--- config.mk ---
export PLATFORM = asap7
export DESIGN_NAME = mem_arbiter
export DESIGN_NICKNAME = d
export VERILOG_FILES = /design/src/rtl/mem_arbiter.sv
export SDC_FILE = /design/constraint.sdc
export NUM_CORES = 1
export LEC_CHECK = 0
export BUFFER_PORTS_ARGS = -buffer_cell BUFx4_ASAP7_75t_R
export CAP_MARGIN = 20
export CORE_AREA = 1 1 25.1 25.3
export CORNER = BC
export DETAILED_ROUTE_END_ITERATION = 8
export DIE_AREA = 0 0 26.1 26.3
export HOLD_SLACK_MARGIN = 10.0
export PLACE_DENSITY = 0.56
export SLEW_MARGIN = 40
export SYNTH_ARGS = -nofsm -noshare
export SYNTH_HDL_FRONTEND = slang
export SYNTH_SLANG_ARGS = --single-unit
--- constraint.sdc ---
# times in ps, capacitances in fF
create_clock -name clk_i -period 320 [get_ports clk_i]
set_input_delay 48 -clock clk_i [delete_from_list [all_inputs] [get_ports clk_i]]
set_output_delay 48 -clock clk_i [all_outputs]
set_load 1 [all_outputs]
--- src/rtl/mem_arbiter.sv ---
// mem_arbiter: lets an instruction cache and a data cache share one line-wide
// memory port, with a single transaction outstanding at a time.
// Build option: define MEM_ARB_RR_EN to arbitrate conflicts round-robin;
// left undefined, the D-side always wins over the I-side.
module mem_arbiter #(
    parameter int ADDR_WIDTH = 32,
    parameter int LINE_BYTES = 16
) (
    input  logic                      clk_i,
    input  logic                      rst_i,
    // instruction-cache side (reads only)
    input  logic                      ic_req_i,
    input  logic [ADDR_WIDTH-1:0]     ic_addr_i,
    output logic                      ic_gnt_o,
    output logic                      ic_rvalid_o,
    output logic [LINE_BYTES*8-1:0]   ic_rdata_o,
    // data-cache side (reads and writes)
    input  logic                      dc_req_i,
    input  logic                      dc_we_i,
    input  logic [ADDR_WIDTH-1:0]     dc_addr_i,
    input  logic [LINE_BYTES*8-1:0]   dc_wdata_i,
    output logic                      dc_gnt_o,
    output logic                      dc_rvalid_o,
    output logic [LINE_BYTES*8-1:0]   dc_rdata_o,
    output logic                      dc_write_done_o,
    // shared memory port
    output logic                      mem_req_o,
    output logic                      mem_we_o,
    output logic [ADDR_WIDTH-1:0]     mem_addr_o,
    output logic [LINE_BYTES*8-1:0]   mem_wdata_o,
    input  logic                      mem_gnt_i,
    input  logic                      mem_rvalid_i,
    input  logic [LINE_BYTES*8-1:0]   mem_rdata_i,
    input  logic                      mem_write_done_i,
    // status
    output logic                      busy_o,
    output logic                      owner_o
);

    typedef enum logic [1:0] {
        ST_IDLE    = 2'd0,
        ST_ISSUE   = 2'd1,
        ST_WAIT_RD = 2'd2,
        ST_WAIT_WR = 2'd3
    } state_e;

    state_e                    state_q;
    logic                      owner_q;    // 0 = I-side, 1 = D-side
    logic                      we_q;
    logic [ADDR_WIDTH-1:0]     addr_q;
    logic [LINE_BYTES*8-1:0]   wdata_q;
    logic                      mem_req_q;
    logic                      busy_q;

    logic                      pick_dc_s;
    logic                      issue_gnt_s;
    logic                      rd_done_s;
    logic                      wr_done_s;

`ifdef MEM_ARB_RR_EN
    logic                      last_dc_q;  // 1 = D-side took the latest grant

    // On a conflict the side that was not granted last goes first
    assign pick_dc_s = dc_req_i & (~ic_req_i | ~last_dc_q);

    // Remember which side took the most recent memory grant
    always_ff @(posedge clk_i or negedge rst_i) begin
        if (!rst_i) begin
            last_dc_q <= 1'b0;
        end else if ((state_q == ST_ISSUE) && mem_gnt_i) begin
            last_dc_q <= owner_q;
        end else begin
            last_dc_q <= last_dc_q;
        end
    end
`else
    // D-side has strict priority
    assign pick_dc_s = dc_req_i;
`endif

    // Transaction FSM: arbitrate in IDLE, hold the request in ISSUE, then wait for completion
    always_ff @(posedge clk_i or negedge rst_i) begin
        if (!rst_i) begin
            state_q   <= ST_IDLE;
            owner_q   <= 1'b0;
            we_q      <= 1'b0;
            addr_q    <= '0;
            wdata_q   <= '0;
            mem_req_q <= 1'b0;
            busy_q    <= 1'b0;
        end else begin
            case (state_q)
                ST_IDLE: begin
                    if (ic_req_i || dc_req_i) begin
                        owner_q   <= pick_dc_s;
                        // the I-side never writes
                        we_q      <= pick_dc_s & dc_we_i;
                        addr_q    <= pick_dc_s ? dc_addr_i : ic_addr_i;
                        wdata_q   <= pick_dc_s ? dc_wdata_i : '0;
                        mem_req_q <= 1'b1;
                        busy_q    <= 1'b1;
                        state_q   <= ST_ISSUE;
                    end else begin
                        state_q   <= ST_IDLE;
                    end
                end
                ST_ISSUE: begin
                    if (mem_gnt_i) begin
                        mem_req_q <= 1'b0;
                        state_q   <= we_q ? ST_WAIT_WR : ST_WAIT_RD;
                    end else begin
                        state_q   <= ST_ISSUE;
                    end
                end
                ST_WAIT_RD: begin
                    if (mem_rvalid_i) begin
                        busy_q  <= 1'b0;
                        state_q <= ST_IDLE;
                    end else begin
                        state_q <= ST_WAIT_RD;
                    end
                end
                ST_WAIT_WR: begin
                    if (mem_write_done_i) begin
                        busy_q  <= 1'b0;
                        state_q <= ST_IDLE;
                    end else begin
                        state_q <= ST_WAIT_WR;
                    end
                end
                default: begin
                    mem_req_q <= 1'b0;
                    busy_q    <= 1'b0;
                    state_q   <= ST_IDLE;
                end
            endcase
        end
    end

    // Handshake events are only honoured in the state that expects them
    assign issue_gnt_s = (state_q == ST_ISSUE)   & mem_gnt_i;
    assign rd_done_s   = (state_q == ST_WAIT_RD) & mem_rvalid_i;
    assign wr_done_s   = (state_q == ST_WAIT_WR) & mem_write_done_i;

    // Per-side pulses steered to the owner only; read data is zero unless valid
    assign ic_gnt_o        = issue_gnt_s & ~owner_q;
    assign dc_gnt_o        = issue_gnt_s &  owner_q;
    assign ic_rvalid_o     = rd_done_s   & ~owner_q;
    assign dc_rvalid_o     = rd_done_s   &  owner_q;
    assign ic_rdata_o      = ic_rvalid_o ? mem_rdata_i : '0;
    assign dc_rdata_o      = dc_rvalid_o ? mem_rdata_i : '0;
    assign dc_write_done_o = wr_done_s   &  owner_q;

    // Memory request fields come straight from the latched registers
    assign mem_req_o   = mem_req_q;
    assign mem_we_o    = we_q;
    assign mem_addr_o  = addr_q;
    assign mem_wdata_o = wdata_q;
    assign busy_o      = busy_q;
    assign owner_o     = owner_q;

endmodule

==> results by group, run 1 <==
Floorplan
  • Die W: around 26 microns
  • Core ar.: between 500 and 600 sq um
  • Die area: roughly 700 sq um
  • Die H: around 26 microns
  • Rows: 89
  • I/O Pins: about 750
  • Starting Density: between 20% and 30%

Route
  • Drt wl/cell: approximately 2.8 microns
  • Final WL: 6.10 mm
  • Routed vias/inst: 6.46
  • M3 wire length: 2.75 mm
  • Vias: roughly 14000
  • 1st-iter DRT viols: between 300 and 400
  • Post-DRT Antenna Nets: 0
  • DRC Markers: 0
  • Wire length on M4: roughly 890 microns
  • Detailed Routing Iterations Pass 1: 4
  • M2 wire length: roughly 1.7 mm

Power
  • Leakage Power: 134 nW
  • Peak supply drop: approximately 0.0063 V
  • Power Density: roughly 20000 mW/mm^2

Finish
  • Most common cell after layout, fill and taps aside: BUFx4
  • Fin util: around two fifths
  • Commonest non-fill, non-tap cells in the layout: 752 x BUFx4, 199 x INVx1, 166 x DFFASRHQNx1, 166 x TIEHIx1
  • Fin nets: between 2000 and 2500
  • Layout Area Growth over Synthesis: 78.4%
  • Share of layout cells above drive strength 1: between 50% and 60%
  • Ant diodes: 0

Place
  • Gpl congestion: approximately 0.69
  • DP HPWL: a little over 5 mm
  • Port Buffers: between 700 and 800

Worst setup path
  • Worst R2R End: mem_wdata_o[37]
  • Worst Path Max Fanout: 130
  • Reg2reg path depth: 5
  • Family with the most delay on the worst path: simple AND/OR/NAND/NOR gates
  • Crit end category: primary output
  • Critical path launch point type: flop
  • Slowest CP cell: DFFASRHQNx1
  • Worst path buffer plus inverter count: 2
  • Flop-to-flop setup slack: a little over 80 ps
  • Critical-path cell list: AND2x2 > BUFx6f > AND3x1 > BUFx4
  • FF-to-FF Start: state_q[1]
  • WP data required: ~270 ps
  • Crit path arrival time: around 280 ps
  • Biggest cell delay along the critical path: between 50 and 60 ps
  • Type of the worst setup path: flop to primary output

Yosys
  • Synth Warn #: 1
  • Cells after Synth: slightly below 1000
  • #FFs+latches synth: around 170
  • Register area share after synthesis: around half
  • Post-synth cell types: 17
  • Mapped Area: roughly 130 sq um
  • Mapped Avg Cell Area: between 0.1 and 0.15 sq um

STA
  • RSZ-0062 raised after global routing: false
  • Hold Worst Slack: 12.8 ps
  • Headroom to the max-slew limit: between 30% and 40%
  • Max frequency: approximately 3100 MHz
  • Min Tclk post-route: 326 ps
  • Slew @ Worst Pin: approximately 220 ps
  • Final slew viol count: 0
  • Fin worst setup slack: -6.28 ps
  • Fin crit share: 102%
  • Setup-failing EPs final: 29
  • Fin. Hold Viols: 0
  • Fin Clk Skew: ~3.9 ps

Global routing
  • Global-route wire length before repair: about 8.5 mm
  • Largest net degree at the start of global routing: approximately 130
  • Vias in the first global route: around 13000
  • Total GRT Usage: 10.3%
  • Grt total ovfl: 0

Min path
  • Worst Hold Class: input port to async pin

Outcome
  • Run status: finished, violations left
  • Failing checks: negative setup slack

Clock network
  • Max Buffers Root-to-Sink: 2
  • H-tree depth: 4
  • Postcts setup bufs: 0
  • Clock sinks: 166
  • CTS Root Cell: BUFx8
  • Worst skew pair latency: slightly below 60 ps
  • CTS tree: done
  • TritonCTS buffer count: 17
  • Clk slew on worst S/H paths: ~11 ps

Flow run
  • Max cap viols: 0
through the flow:
step,area [sq um],cells,power (mW),setup TNS [ps],setup WS [ps]
2_1_floorplan,137,1131,2.65,0,121
3_3_place_gp,213,1984,3.71,0,67.3
3_5_place_dp,213,1984,3.72,0,63.6
4_1_cts,230,2146,4.72,0,5.47
5_1_grt,231,2147,4.85,0,0.806
6_report,231,2147,4.68,-82.4,-6.28
flip-flops by register name, indices dropped and copies added, names as in the netlist:
register,count
mem_we_o,1
mem_addr_o,32
mem_req_o,1
state_q,2
owner_o,1
mem_wdata_o,128
busy_o,1
synthesized netlist by cell type (all sizes together):
cell type	count	area [sq um]
TIEHI	1	0.0437
INV	199	8.70
DFFASRHQN	166	62.9
OAI21	3	0.350
AND3	131	11.5
AO32	130	15.2
NAND2	32	2.80
AOI21	34	3.97
BUF	99	7.95
OR3	1	0.0875
AND2	131	11.5
AO21	3	0.262
NOR2	3	0.262
OA211	33	3.85
logic make-up (layout without fill, tap and decap cells):
kind of cell	after synthesis	after routing	share of synthesized area (%)
and+or+nand+nor	298	298	20.2
buffers and inverters	298	1136	12.9
AOI/OAI and AO/OA	203	203	18.2
DFF	166	166	48.7
other	1	166	0.0338
layout make-up:
cell class                      instances  area, sq um
Clock buffer                           22         6.36
Clock inverter                         10         1.57
Multi-Input combinational cell        501         49.8
Sequential cell                       166         62.9
Fill cell                            2779          347
Tie cell                              166         7.26
Timing Repair Buffer                  905         88.9
Inverter                              199         8.70
Tap cell                              178         5.19
where the power goes:
| part | switching, mW | leakage [nW] | internal (mW) | total [mW] |
|---|---|---|---|---|
| Clock | 0.365 | 7.10 | 0.589 | 0.954 |
| Combinational | 1.07 | 108 | 1.27 | 2.34 |
| Sequential | 0.145 | 18.8 | 1.24 | 1.38 |
how the worst max path moves through the flow:
stage	from	to	slack, ps	cells after the start
after floorplan	state_q[0]	ic_rdata_o[108]	121	5
after global placement	mem_rvalid_i	ic_rdata_o[64]	67	6
after detailed placement	mem_rvalid_i	ic_rdata_o[81]	64	6
after CTS	state_q[1]	ic_rdata_o[81]	5	6
after global routing	state_q[1]	ic_rdata_o[81]	0.8	6
final	state_q[0]	dc_rdata_o[111]	-6	4
per-layer routing:
metal / GRT usage [%] / vias to the layer above / part of all wire, %
M4: 6.71 / 431 / 15
M1: - / 5052 / -
M5: 8.29 / 4 / 12
M6: 0 / 4 / 0
M2: 16.8 / 7165 / 28
M7: 0 / - / 0.033
M3: 19.7 / 1218 / 45
what timing repair did:
item,4_1_cts,5_1_grt
hold endpoints to repair,175,0
hold buffers,130,0
endpoints found under the setup margin,0,31
resized for setup,0,2
(Power assumes the default switching activity.)
==> run 2, diff against run 1 <==
Settings changed: MAX_ROUTING_LAYER from default to M5.
==> results by group, run 2 (same netlist as run 1, synthesis figures left out) <==
Outcome
  • Run status: finished, final reports clean (was finished, violations left)

Floorplan
  • Die area: 686 sq um (unchanged)
  • I/O Pins: 753 (unchanged)
  • Core ar.: 577 sq um (unchanged)
  • Die H: 26.3 microns (unchanged)
  • Die W: 26.1 microns (unchanged)
  • Rows: 89 (unchanged)
  • Starting Density: 22.4% (unchanged)

Finish
  • Max reg flops: 128 (unchanged)
  • Ant diodes: 0 (unchanged)
  • Area of the multi-input gates: 49.9 sq um (was 49.8 sq um)
  • Most common cell after layout, fill and taps aside: BUFx4 (unchanged)
  • Commonest non-fill, non-tap cells in the layout: 752 x BUFx4, 199 x INVx1, 166 x DFFASRHQNx1, 166 x TIEHIx1, 147 x BUFx2 (was 752 x BUFx4, 199 x INVx1, 166 x DFFASRHQNx1, 166 x TIEHIx1)
  • # fillers: 2852 (was 2779)
  • Fin nets: 2305 (was 2284)
  • Share of layout cells above drive strength 1: 56.5% (was 56.0%)
  • Layout Area Growth over Synthesis: 79.7% (was 78.4%)
  • Post-route insts no fill: 2168 (was 2147)
  • Register Area: 62.9 sq um (unchanged)

Worst setup path
  • Flop-to-flop setup slack: 97 ps (was 82 ps)
  • Critical-path cell list: AND2x2 > BUFx6f > BUFx16f > AND3x1 > BUFx4 (was AND2x2 > BUFx6f > AND3x1 > BUFx4)
  • Family with the most delay on the worst path: buffers and inverters (was simple AND/OR/NAND/NOR gates)
  • Critical path launch point type: flop (unchanged)
  • Crit path arrival time: 265 ps (was 278 ps)
  • Worst path buffer plus inverter count: 3 (was 2)
  • Biggest cell delay along the critical path: 45 ps (was 53 ps)
  • Worst Path Max Fanout: 81 (was 130)
  • Crit end category: primary output (unchanged)
  • Type of the worst setup path: flop to primary output (unchanged)
  • Slowest CP cell: DFFASRHQNx1 (unchanged)
  • WP data required: 272 ps (about the same)
  • FF-to-FF Start: state_q[1] (unchanged)
  • Crit path from: state_q[0] (unchanged)
  • Reg2reg path depth: 4 (was 5)
  • Worst R2R End: mem_wdata_o[42] (was mem_wdata_o[37])

Route
  • Routed vias/inst: 6.51 (was 6.46)
  • Detailed Routing Iterations Pass 1: 4 (unchanged)
  • M3 wire length: 2.92 mm (was 2.75 mm)
  • Wire length on M4: 858 microns (was 892 microns)
  • Vias: 14109 (was 13874)
  • Final WL: 6.24 mm (was 6.10 mm)
  • M2 wire length: 1.79 mm (was 1.70 mm)
  • Drt wl/cell: 2.88 microns (was 2.84 microns)
  • 1st-iter DRT viols: 351 (was 324)
  • Post-DRT Antenna Nets: 0 (unchanged)
  • DRC Markers: 0 (unchanged)

STA
  • Headroom to the max-slew limit: 49.3% (was 30.7%)
  • Fin. Hold Viols: 0 (unchanged)
  • Hold Worst Slack: 13.1 ps (was 12.8 ps)
  • Fin crit share: 97.9% (was 102%)
  • Fin Clk Skew: 11.0 ps (was 3.95 ps)
  • Slew @ Worst Pin: 162 ps (was 222 ps)
  • Setup-failing EPs final: 0 (was 29)
  • Min Tclk post-route: 313 ps (was 326 ps)
  • Max frequency: 3190 MHz (was 3060 MHz)
  • Final slew viol count: 0 (unchanged)

Clock network
  • H-tree depth: 4 (unchanged)
  • Clk slew on worst S/H paths: 13 ps (was 11 ps)
  • Clock sinks: 166 (unchanged)
  • CTS Root Cell: BUFx8 (unchanged)
  • CTS tree: done (unchanged)
  • Max Buffers Root-to-Sink: 2 (unchanged)
  • Worst skew pair latency: 65 ps (was 59 ps)
  • TritonCTS buffer count: 17 (unchanged)

Global routing
  • Vias in the first global route: 13408 (was 13354)
  • Global-route wire length before repair: 8.76 mm (was 8.54 mm)
  • Largest net degree at the start of global routing: 131 (unchanged)
  • Total GRT Usage: 13.8% (was 10.3%)
  • Grt total ovfl: 0 (unchanged)

Place
  • Dpl cells: 1987 (was 1984)
  • DP HPWL: 5.13 mm (was 5.06 mm)
  • Gpl congestion: 0.799 (was 0.694)
  • Port Buffers: 752 (unchanged)

Min path
  • Worst Hold Class: input port to flop (was input port to async pin)
  • Min-delay src: dc_addr_i[21]
  • Endpoint of the worst hold path: mem_addr_o[21]
  • WHS Path Cells: 4

Flow run
  • Max cap viols: 0 (unchanged)

Power
  • Peak supply drop: 0.00556 V (was 0.00625 V)
  • Power Density: 20300 mW/mm^2 (about the same)
  • Leakage Power: 135 nW (was 134 nW)
  • Total Power: 4.71 mW (was 4.68 mW)
## run 2: through the flow
step | TNS, ps | setup slack [ps] | instance area (sq um) | util (%)
floorplan | 0 | 121 | 137 | -
global placement | 0 | 67.7 | 213 | 36.9
detailed placement | 0 | 61.9 | 213 | 36.9
CTS | 0 | 6.45 | 231 | 40.0
global route | -0.0490 | -0.0490 | 232 | 40.2
finish | 0 | 6.63 | 232 | 40.2
## run 2: layout make-up
| type | instances | share of cell area (%) |
|---|---|---|
| Clock buffer | 22 | 2.69 |
| Clock inverter | 10 | 0.684 |
| Inverter | 199 | 3.75 |
| Multi-Input combinational cell | 501 | 21.5 |
| Sequential cell | 166 | 27.1 |
| Tap cell | 178 | 2.23 |
| Tie cell | 166 | 3.12 |
| Timing Repair Buffer | 926 | 39.0 |
## run 2: worst reg2reg max path, stage by stage (launching register included)
cell	delay [ps]
DFFASRHQNx1	38
BUFx3	22
AND2x4	26
BUFx3	31
AO32x1	91
## run 2: worst max path at each step
stage                           end  slack (ps)  depth (start not counted)
finish               dc_rdata_o[59]           7                          5
floorplan           ic_rdata_o[108]         121                          5
detailed placement   ic_rdata_o[83]          62                          6
global route          dc_rdata_o[5]       -0.05                          5
CTS                  ic_rdata_o[83]           6                          6
global placement     ic_rdata_o[86]          68                          6
## run 2: timing repair
action,CTS,global route
setup buffers,0,2
endpoints found under the hold margin,152,6
hold buffers,138,8
gates resized for setup,0,4
endpoints found under the setup margin,0,145
## run 2: metal layers
layer	global-route usage (%)	share of wire (%)	vias up
M1	-	-	5094
M2	18.1	29	7372
M3	20.9	47	1213
M4	6.21	14	430
M5	7.05	11	0
M6	-	0	0
M7	-	0	-
## run 2: power by group
group	total [mW]	internal, mW	switching, mW
Sequential	1.38	1.24	0.145
Clock	0.953	0.585	0.368
Combinational	2.38	1.29	1.08
Total	4.71	3.11	1.60
==> run 3, diff against run 2 <==
Settings changed: BUFFER_PORTS_ARGS -buffer_cell BUFx4_ASAP7_75t_R to -buffer_cell BUFx2_ASAP7_75t_R, CELL_PAD_IN_SITES_DETAIL_PLACEMENT from default to 1, CELL_PAD_IN_SITES_GLOBAL_PLACEMENT from default to 1, CORE_AREA 1 1 25.1 25.3 to 1 1 24.8 25, DIE_AREA 0 0 26.1 26.3 to 0 0 25.8 26, PLACE_DENSITY 0.56 to 0.71.
==> results by group, run 3 (same netlist as run 1, synthesis figures left out) <==
Finish
  • Fin nets: 2473 (was 2305)
  • Fin util: 39.3% (was 40.2%)
  • Ant diodes: 0 (unchanged)
  • Commonest non-fill, non-tap cells in the layout: 1066 x BUFx2, 199 x INVx1, 166 x DFFASRHQNx1, 166 x TIEHIx1 (was 752 x BUFx4, 199 x INVx1, 166 x DFFASRHQNx1, 166 x TIEHIx1, 147 x BUFx2)
  • Share of layout cells above drive strength 1: 59.9% (was 56.5%)
  • Max reg flops: 128 (unchanged)
  • Most common cell after layout, fill and taps aside: BUFx2 (was BUFx4)
  • Layout Area Growth over Synthesis: 71.5% (was 79.7%)
  • Post-route insts no fill: 2333 (was 2168)
  • Finished layout cell area: 222 sq um (was 232 sq um)

Route
  • M3 wire length: 3.24 mm (was 2.92 mm)
  • Post-DRT Antenna Nets: 0 (unchanged)
  • Wire length on M4: 866 microns (was 858 microns)
  • DRC Markers: 0 (unchanged)
  • Final WL: 6.85 mm (was 6.24 mm)
  • Routed vias/inst: 6.52 (was 6.51)
  • 1st-iter DRT viols: 465 (was 351)
  • M2 wire length: 1.93 mm (was 1.79 mm)
  • Drt wl/cell: 2.94 microns (was 2.88 microns)
  • Detailed Routing Iterations Pass 1: 5 (was 4)
  • Vias: 15209 (was 14109)

STA
  • Min Tclk post-route: 331 ps (was 313 ps)
  • Max frequency: 3020 MHz (was 3190 MHz)
  • Fin. Hold Viols: 0 (unchanged)
  • Headroom to the max-slew limit: 31.8% (was 49.3%)
  • Final slew viol count: 0 (unchanged)
  • RSZ-0062 raised after global routing: false
  • Setup-failing EPs final: 42 (was 0)
  • Hold Worst Slack: 12.4 ps (was 13.1 ps)
  • Fin worst setup slack: -11.3 ps (was 6.63 ps)
  • Fin Clk Skew: 15.3 ps (was 11.0 ps)
  • TNS Setup: -289 ps (was 0 ps)
  • Fin crit share: 104% (was 97.9%)
  • Slew @ Worst Pin: 218 ps (was 162 ps)

Worst setup path
  • WP data required: 272 ps (about the same)
  • Critical-path cell list: AND2x2 > BUFx6f > AND2x2 > BUFx2 (was AND2x2 > BUFx6f > BUFx16f > AND3x1 > BUFx4)
  • Crit end category: primary output (unchanged)
  • Critical path launch point type: flop (unchanged)
  • Slowest CP cell: DFFASRHQNx1 (unchanged)
  • Most numerous cell on the critical path: AND2x2
  • Type of the worst setup path: flop to primary output (unchanged)
  • Biggest cell delay along the critical path: 54 ps (was 45 ps)
  • Crit path arrival time: 283 ps (was 265 ps)
  • Worst Path Max Fanout: 101 (was 81)

Clock network
  • CTS Root Cell: BUFx8 (unchanged)
  • Worst skew pair latency: 68 ps (was 65 ps)
  • CTS tree: done (unchanged)
  • Clock sinks: 166 (unchanged)
  • H-tree depth: 4 (unchanged)
  • Max Buffers Root-to-Sink: 2 (unchanged)
  • Clk slew on worst S/H paths: 11 ps (was 13 ps)
  • TritonCTS buffer count: 17 (unchanged)

Floorplan
  • Starting Density: 22.9% (was 22.4%)
  • I/O Pins: 753 (unchanged)
  • Rows: 88 (was 89)
  • Core ar.: 565 sq um (was 577 sq um)
  • Die H: 26 microns (was 26.3 microns)
  • Die area: 671 sq um (was 686 sq um)
  • Die W: 25.8 microns (was 26.1 microns)

Place
  • Placed Area: 191 sq um (was 213 sq um)
  • Dpl cells: 1985 (was 1987)
  • Port Buffers: 752 (unchanged)
  • Gpl congestion: 0.738 (was 0.799)
  • DP HPWL: 5.03 mm (was 5.13 mm)

Power
  • Power Density: 20200 mW/mm^2 (was 20300 mW/mm^2)
  • Leakage Power: 117 nW (was 135 nW)
  • Peak supply drop: 0.00571 V (was 0.00556 V)

Min path
  • Worst Hold Class: input port to flop (unchanged)

Global routing
  • Grt total ovfl: 0 (unchanged)
  • Total GRT Usage: 14.9% (was 13.8%)
  • Largest net degree at the start of global routing: 102 (was 131)
  • Global-route wire length before repair: 9.31 mm (was 8.76 mm)
  • Vias in the first global route: 14404 (was 13408)

Outcome
  • Run status: finished, violations left (was finished, final reports clean)
  • Failing checks: negative setup slack

Flow run
  • Max cap viols: 0 (unchanged)
run 3: area by class of cell:
cell class,count,area [sq um]
inverter,199,8.70
clock buffer,23,6.15
tap,176,5.13
timing repair buffer,1094,80.6
clock inverter,8,1.20
sequential,166,62.9
fill,3744,343
multi-input combinational,501,49.8
tie,166,7.26
run 3: stage by stage:
step / power [mW] / setup WS [ps]
finish: 4.48 / -11.3
global route: 4.61 / 2.25
CTS: 4.37 / 4.24
detailed placement: 3.38 / 69.3
global placement: 3.36 / 71.9
floorplan: 2.65 / 121
run 3: worst paths after layout:
| path | start | end | slack [ps] | depth (start not counted) |
|---|---|---|---|---|
| max | state_q[0] | dc_rvalid_o | -11 | 4 |
| min | mem_gnt_i | state_q[1] | 12 | 4 |
| max reg2reg | state_q[1] | mem_wdata_o[97] | 42 | 6 |
| min reg2reg | busy_o | busy_o | 38 | 1 |
| max in group asynchronous | rst_i | mem_wdata_o[92] | 221 | 5 |
| min in group asynchronous | rst_i | mem_addr_o[1] | 16 | 4 |
run 3: repair_timing:
| action | 4_1_cts | 5_1_grt |
|---|---|---|
| endpoints found under the hold margin | 161 | 69 |
| endpoints found under the setup margin | 0 | 115 |
| setup buffers | 0 | 3 |
| hold buffers | 225 | 89 |
| resized for setup | 0 | 0 |
run 3: critical path: cells and delay by family (launching register included):
kind                   cells  cell delay [ps]
DFF                        1               54
buffers and inverters      2               34
and+or+nand+nor            2               70
run 3: metal layers:
metal | up-vias | part of all wire, % | track usage, %
M1 | 5429 | - | -
M2 | 7883 | 28 | 19.4
M3 | 1452 | 47 | 22.9
M6 | 0 | 0 | -
M7 | - | 0 | -
M4 | 445 | 13 | 6.23
M5 | 0 | 12 | 8.15
run 3: power breakdown:
group	switching, mW	internal (mW)	leakage (nW)
Combinational	1.14	1.01	91.2
Clock	0.358	0.564	6.68
Sequential	0.162	1.24	18.8
